===== src/rtl/dc_pred_accum.sv =====
// dc_pred_accum: sums available left/top neighbour samples and registers the rounded DC predictor.
module dc_pred_accum #(
  parameter int BIT_DEPTH = 8
) (
  input  logic                 CLK_HIGH,
  input  logic                 RST_n,
  input  logic                 preset_flag,
  input  logic                 EN_LEFT,
  input  logic                 EN_TOP,
  input  logic                 LEFT_AVAIL,
  input  logic                 TOP_AVAIL,
  input  logic [BIT_DEPTH-1:0] DIN,
  output logic [BIT_DEPTH-1:0] DC_VAL,
  output logic                 DC_VALID,
  output logic                 BUSY
);
  localparam int W = BIT_DEPTH + 3;
  typedef enum logic [2:0] {IDLE, WAIT, LEFT, TOP, DONE} state_t;
  state_t               state;
  logic [1:0]           cnt;
  logic [BIT_DEPTH+1:0] sum_left, sum_top;
  logic                 left_ok, top_ok, en_left_d, en_top_d;
  logic [BIT_DEPTH-1:0] dc;
  always_comb begin
    dc = left_ok && top_ok ? BIT_DEPTH'(({1'b0, sum_left} + {1'b0, sum_top} + W'(4)) >> 3)
       : left_ok           ? BIT_DEPTH'((sum_left + (BIT_DEPTH+2)'(2)) >> 2)
       : top_ok            ? BIT_DEPTH'((sum_top + (BIT_DEPTH+2)'(2)) >> 2)
       :                     {1'b1, {(BIT_DEPTH-1){1'b0}}};
  end
  // preset_flag is applied last so it overrides any phase, including DONE
  always_ff @(posedge CLK_HIGH or negedge RST_n) begin
    if (!RST_n) begin
      state     <= IDLE;
      cnt       <= '0;
      sum_left  <= '0;
      sum_top   <= '0;
      left_ok   <= 1'b0;
      top_ok    <= 1'b0;
      en_left_d <= 1'b0;
      en_top_d  <= 1'b0;
      DC_VAL    <= '0;
      DC_VALID  <= 1'b0;
      BUSY      <= 1'b0;
    end else begin
      en_left_d <= EN_LEFT;
      en_top_d  <= EN_TOP;
      DC_VALID  <= 1'b0;
      case (state)
        WAIT: begin
          state <= LEFT;
          cnt   <= '0;
        end
        LEFT: begin
          if (en_left_d && left_ok) sum_left <= sum_left + {2'b0, DIN};
          cnt <= cnt + 2'd1;
          if (cnt == 2'd3) state <= TOP;
        end
        TOP: begin
          if (en_top_d && top_ok) sum_top <= sum_top + {2'b0, DIN};
          cnt <= cnt + 2'd1;
          if (cnt == 2'd3) state <= DONE;
        end
        DONE: begin
          DC_VAL   <= dc;
          DC_VALID <= 1'b1;
          BUSY     <= 1'b0;
          state    <= IDLE;
        end
        default: ;
      endcase
      if (preset_flag) begin
        state    <= WAIT;
        cnt      <= '0;
        sum_left <= '0;
        sum_top  <= '0;
        left_ok  <= LEFT_AVAIL;
        top_ok   <= TOP_AVAIL;
        BUSY     <= 1'b1;
      end
    end
  end
endmodule


===== config.mk =====
export PLATFORM = asap7
export DESIGN_NAME = dc_pred_accum
export DESIGN_NICKNAME = d
export VERILOG_FILES = /design/src/rtl/dc_pred_accum.sv
export SDC_FILE = /design/constraint.sdc
export NUM_CORES = 1
export LEC_CHECK = 0
export BUFFER_PORTS_ARGS = -buffer_cell BUFx2_ASAP7_75t_R
export CAP_MARGIN = 10
export CORE_UTILIZATION = 35
export CORNER = BC
export DETAILED_ROUTE_END_ITERATION = 8
export HOLD_SLACK_MARGIN = 3.0
export PLACE_DENSITY = 0.51
export SETUP_SLACK_MARGIN = 2.0
export SLEW_MARGIN = 5
export SYNTH_ARGS = -nofsm -noshare
export SYNTH_HDL_FRONTEND = slang
export SYNTH_SLANG_ARGS = --single-unit

===== constraint.sdc =====
# times in ps, capacitances in fF
create_clock -name CLK_HIGH -period 708 [get_ports CLK_HIGH]
set_clock_uncertainty 20 [all_clocks]
set_input_delay 212.4 -clock CLK_HIGH [delete_from_list [all_inputs] [get_ports CLK_HIGH]]
set_output_delay 212.4 -clock CLK_HIGH [all_outputs]
set_load 5 [all_outputs]

==> results of run 1 <==
-- logic make-up after synthesis --
family	count (synthesis)	synth area share [%]
adder cells (fa/ha/maj)	20	6.353
flip-flops	39	29.96
buffers and inverters	68	8.333
AO/OA/AOI/OAI	88	22.10
AND/OR/NAND/NOR	115	21.69
XOR/XNOR	35	11.47
other	1	0.08865
-- synth_stat cells (9+ instances only) --
library cell	instances	area [um2]
INVx1	41	1.793
DFFASRHQNx1	39	14.78
NAND2x1	23	2.012
OR3x1	22	1.925
AO21x1	21	1.837
XOR2x2	18	2.887
AND3x1	17	1.487
BUFx2	17	1.239
NOR2x1	16	1.400
XNOR2x2	14	2.245
MAJx2	13	1.706
OAI21x1	13	1.516
AND2x2	12	1.050
OA21x2	9	0.9185
-- area by class of cell --
class | instances | area share [%]
clock inverters | 1 | 0.1623
tie cells | 39 | 3.165
repair buffers | 24 | 3.246
well taps | 86 | 4.652
flip-flops and latches | 39 | 27.43
inverters | 42 | 3.435
multi-input cells | 258 | 56.40
clock buffers | 7 | 1.515
-- path summary, 6_finish.rpt --
check / from / to / slack [ps] / cells after the start
max: DIN[2] / sum_top[9] / 275 / 11
min: DC_VAL[4] / DC_VAL[4] / 20 / 1
max reg2reg: sum_top[1] / sum_top[9] / 386 / 10
min reg2reg: DC_VAL[4] / DC_VAL[4] / 20 / 1
max in group asynchronous: RST_n / sum_top[0] / 469 / 1
min in group asynchronous: RST_n / DC_VAL[7] / 167 / 1
-- flip-flops by register name, indices dropped and copies added (netlist names) --
name	cells
en_left_d	1
DC_VAL	8
sum_top	10
cnt	2
en_top_d	1
left_ok	1
top_ok	1
BUSY	1
state	3
DC_VALID	1
sum_left	10
-- power by group --
| part | internal (mW) | switching [mW] | leakage, nW |
|---|---|---|---|
| combinational | 0.0150 | 0.0218 | 24.3 |
| sequential | 0.0546 | 0.00589 | 4.06 |
| clock | 0.0291 | 0.0305 | 0.718 |
-- metrics by stage --
stage / hold WS [ps] / setup WS [ps] / util, % / cells / instance area [um2]
final: 19.59 / 275.0 / 39.26 / 496 / 53.90
after global routing: 20.93 / 270.4 / 39.26 / 496 / 53.90
after CTS: 19.84 / 278.5 / 39.26 / 496 / 53.90
after detailed placement: 19.71 / 231.7 / 38.60 / 488 / 53.00
after global placement: 19.28 / 233.6 / 38.60 / 488 / 53.00
after floorplan: 18.12 / 243.2 / - / 404 / 51.00
-- metal layers --
metal  up-vias  share of wire, %
M4          17               4.5
M6           0                 0
M5           0               2.2
M2        1936                43
M3          95                50
M7           -                 0
M1        1293                 -
==> out/metrics.yaml, run 1 <==
setup_tns_ps: 0
max_cap_violations: 0
power_uw: 156.9
m2_length_um: 424
cts_buffers: 5
path_buf_inv: 2
io_pins: 25
hold_viol: 0
finalCriticalPeriod_ps: 433.0
area.growth.synth_to_final_pct: 9.249
ant_nets: 0
cts-root-buf: "BUFx4"
core-area_um2: 137.3
wl_m4_um: 44
globalRoute.busiestLayer: "M2"
finalCritPeriodShare_pct: 61.16
multi_input_area_um2: 30.40
worst_path_largest_cell_delay_ps: 28
leakage_nw: 29.08
tritoncts: "built"
cp_top_family: "simple AND/OR/NAND/NOR gates"
die_area_um2: 192.4
power_density_nw_per_um2: 2911
post_synth_num_cell_types: 44
critical_path.startpoint_type: "primary input"
grt_usage_pct: 6.460
ys_ff_latch: 39
synth_flop_cell: "DFFASRHQNx1"
io_buffers: 24
wl_per_cell_um: 1.968
cts_setup_buffers: 0
hold_class: "register to register"
timing.fmax_mhz: 2309
register_area_um2: 14.78
ir_drop_mv: 1.087
grt_overflow_total: 0
netlist_area_um2: 49.34
worst_pin_slew_ps: 137.1
slew_headroom_pct: 57.16
syn_inst: 366
most-common-layout-cells: "INVx1, DFFASRHQNx1, TIEHIx1, BUFx2, NAND2x1"
routed_via_density: 6.736
setup_viol: 0
slew_viol_final: 0
synth.avg_cell_area_um2: 0.1348
grtUsagem2_pct: 14.78
worst_path_max_delay_cell: "OR3x1"
arrival_ps: 443
cpMostUsedCell: "MAJx2"
wl_m3_um: 486
die_x_um: 13.87
worstPathCellList: "BUFx2, INVx1, AO22x1, AO221x1, NAND2x1, MAJx2, MAJx2, FAx1, OR3x1, XOR2x2, AND2x2"
yosysSeqAreaShare_pct: 29.96
grt_pass1_wl_mm: 1.579
outcome: "completed"
worstSetupPathType: "primary input to register"
clockBufferDepth: 2
first_global_vias: 3134
fin_nets: 431
start_util_pct: 35.94
grt_max_degree: 40
cts.sinks: 39
drcViolationCount: 0
crit_fanout: 5
synthArstFlopShare_pct: 100.0
drive_gt1_share_pct: 30.00
cts_max_level: 2
mostFrequentLayoutCell: "INVx1"
rsz0062_at_grt: "false"
rows: 43
die_height_um: 13.87
clk_latency_ps: 44
wl_um: 976
drtIter0Drc: 91
firstDrtPassIters: 3
yosys_warnings: 1
n_antenna_cell: 0
m3_usage_pct: 13.22
end_kind: "register"
clkTransAtPathRegs_ps: 18
hold_buffers: 0
cts_resized: 0
required_ps: 718
dp_hpwl_um: 735.5
use_m4_pct: 1.847
place.gp.congestion: 0.5138
vias: 3341
n_fill_cell: 694
Note: power is estimated with default switching activity, not from simulation.
==> run 2, diff against run 1 <==
==> constraint.sdc (replaced) <==
# times in ps, capacitances in fF
create_clock -name CLK_HIGH -period 430 [get_ports CLK_HIGH]
set_clock_uncertainty 20 [all_clocks]
set_input_delay 129 -clock CLK_HIGH [delete_from_list [all_inputs] [get_ports CLK_HIGH]]
set_output_delay 129 -clock CLK_HIGH [all_outputs]
set_load 5 [all_outputs]
==> run 2 against run 1 <==
  * Register-to-register slack got worse by 280 ps
  * Combinational power increased by 64%
  * Sequential share of layout area did not move
  * Global-route usage down 0.086 points
  * Setup slack got worse by 190 ps
  * Core utilization is the same
  * Largest power group unchanged
  * Highest routed layer unchanged
==> out/metrics.yaml, run 2 (synthesis gave the netlist of run 1 again) <==
outcome: "completed"
comb_power_share_pct: 23.4  # about the same
slew_headroom_pct: 57.71  # +0.55 points
wl_per_cell_um: 1.972  # +0.20%
ant_nets: 0  # unchanged
drtIter0Drc: 113  # +24%
max_cap_violations: 0  # unchanged
fin_area_um2: 53.90  # unchanged
place.gp.congestion: 0.5137  # about the same
cts.sinks: 39  # unchanged
die_height_um: 13.87  # unchanged
required_ps: 441  # -277 ps
grt_max_degree: 40  # unchanged
worst_pin_slew_ps: 135.3  # -1.757 ps
grt_usage_pct: 6.374  # -0.086 points
power_density_nw_per_um2: 4806  # +65%
holdWs_ps: 19.59  # -0.0001000 ps
setup_tns_ps: 0  # unchanged
hold_viol: 0  # unchanged
leakage_nw: 29.08  # unchanged
vias: 3412  # +2.1%
dp_cells: 488  # unchanged
post-route-util_pct: 39.26  # unchanged
ir_drop_mv: 1.701  # +57%
top_regs: "sum_left (10), sum_top (10), DC_VAL (8)"
dp_slack_ps: 37.17  # -194.5 ps
wl_um: 978  # +0.20%
io_pins: 25  # unchanged
mostFrequentLayoutCell: "INVx1"
core-area_um2: 137.3  # unchanged
start_util_pct: 35.94  # unchanged
power_frac_clock_pct: 38.2  # +0.2 points
cts_buffers: 5  # unchanged
worstSetupPathType: "primary input to register"
cts_resized: 0  # unchanged
clkTransAtPathRegs_ps: 18  # about the same
switching_share_pct: 37.23  # +0.19 points
critical_path.startpoint_type: "primary input"
most-common-layout-cells: "INVx1, DFFASRHQNx1, TIEHIx1, BUFx2, NAND2x1"
crit_fanout: 5  # unchanged
drcViolationCount: 0  # unchanged
first_global_vias: 3096  # -1.2%
dp_hpwl_um: 733.4  # -0.29%
drive_gt1_share_pct: 30.00  # unchanged
hold_buffers: 0  # unchanged
die_area_um2: 192.4  # unchanged
hold_class: "register to register"
n_antenna_cell: 0  # unchanged
io_buffers: 24  # unchanged
finalCriticalPeriod_ps: 348.2
die_x_um: 13.87  # unchanged
grt_pass1_wl_mm: 1.561  # -1.1%
area.growth.synth_to_final_pct: 9.249  # unchanged
clockBufferDepth: 2  # unchanged
finalCritPeriodShare_pct: 80.97
postLayoutSetupSlackWorst_ps: 81.82  # -193.1 ps
p_switching_uw: 96.45  # +66%
fin_nets: 431  # unchanged
placedInstanceArea_um2: 53.00  # unchanged
cts-root-buf: "BUFx4"
power_uw: 259.0  # +65%
firstDrtPassIters: 4  # +1
end_kind: "register"
rows: 43  # unchanged
arrival_ps: 359  # -84 ps
rsz0062_at_grt: "false"
slew_viol_final: 0  # unchanged
cts_max_level: 2  # unchanged
p_seq_share_pct: 38.4  # -0.2 points
setup_viol: 0  # unchanged
grt_overflow_total: 0  # unchanged
clk_latency_ps: 44  # about the same
timing.fmax_mhz: 2872
cts_setup_buffers: 0  # unchanged
routed_via_density: 6.879  # +2.1%
p_int_uw: 162.6  # +65%
final_cells: 496  # unchanged
tritoncts: "built"
-- run 2: routing by layer --
layer	vias to the layer above	global-route usage [%]	routed length, um
M1	1293	-	-
M2	1990	14.33	413
M3	112	13.23	490
M4	17	1.847	54
M5	0	1.605	19
M6	0	0	0
M7	-	0	0
-- run 2: power groups by stage --
stage / clock (mW) / sequential [mW] / combinational [mW]
floorplan: 0 / 0.0960 / 0.0554
global placement: 0 / 0.102 / 0.0604
detailed placement: 0 / 0.102 / 0.0608
CTS: 0.102 / 0.0997 / 0.0609
global route: 0.106 / 0.100 / 0.0637
finish: 0.0989 / 0.0996 / 0.0605
-- run 2: cell type report --
class / count / area, um2
fillers: 697 / 83.40
multi-input cells: 258 / 30.40
flip-flops and latches: 39 / 14.78
well taps: 86 / 2.508
inverters: 42 / 1.852
repair buffers: 24 / 1.750
tie cells: 39 / 1.706
clock buffers: 7 / 0.8165
clock inverters: 1 / 0.08748
-- run 2: worst paths after layout --
| kind | from | end | slack (ps) | depth (start not counted) |
|---|---|---|---|---|
| min in group asynchronous | RST_n | DC_VAL[6] | 84 | 1 |
| worst min register to register | DC_VAL[4] | DC_VAL[4] | 20 | 1 |
| worst max-delay path | DIN[2] | sum_left[9] | 82 | 11 |
| worst min-delay path | DC_VAL[4] | DC_VAL[4] | 20 | 1 |
| max in group asynchronous | RST_n | sum_left[1] | 275 | 1 |
| worst max register to register | sum_top[1] | sum_top[9] | 108 | 10 |
-- run 2: critical path, stage by stage --
cell and delay (ps):
BUFx2 18, INVx1 17, AO22x1 23, AO221x1 26, NAND2x1 18, MAJx2 20, MAJx2 19, FAx1 19
OR3x1 29, XOR2x2 26, AND2x2 14
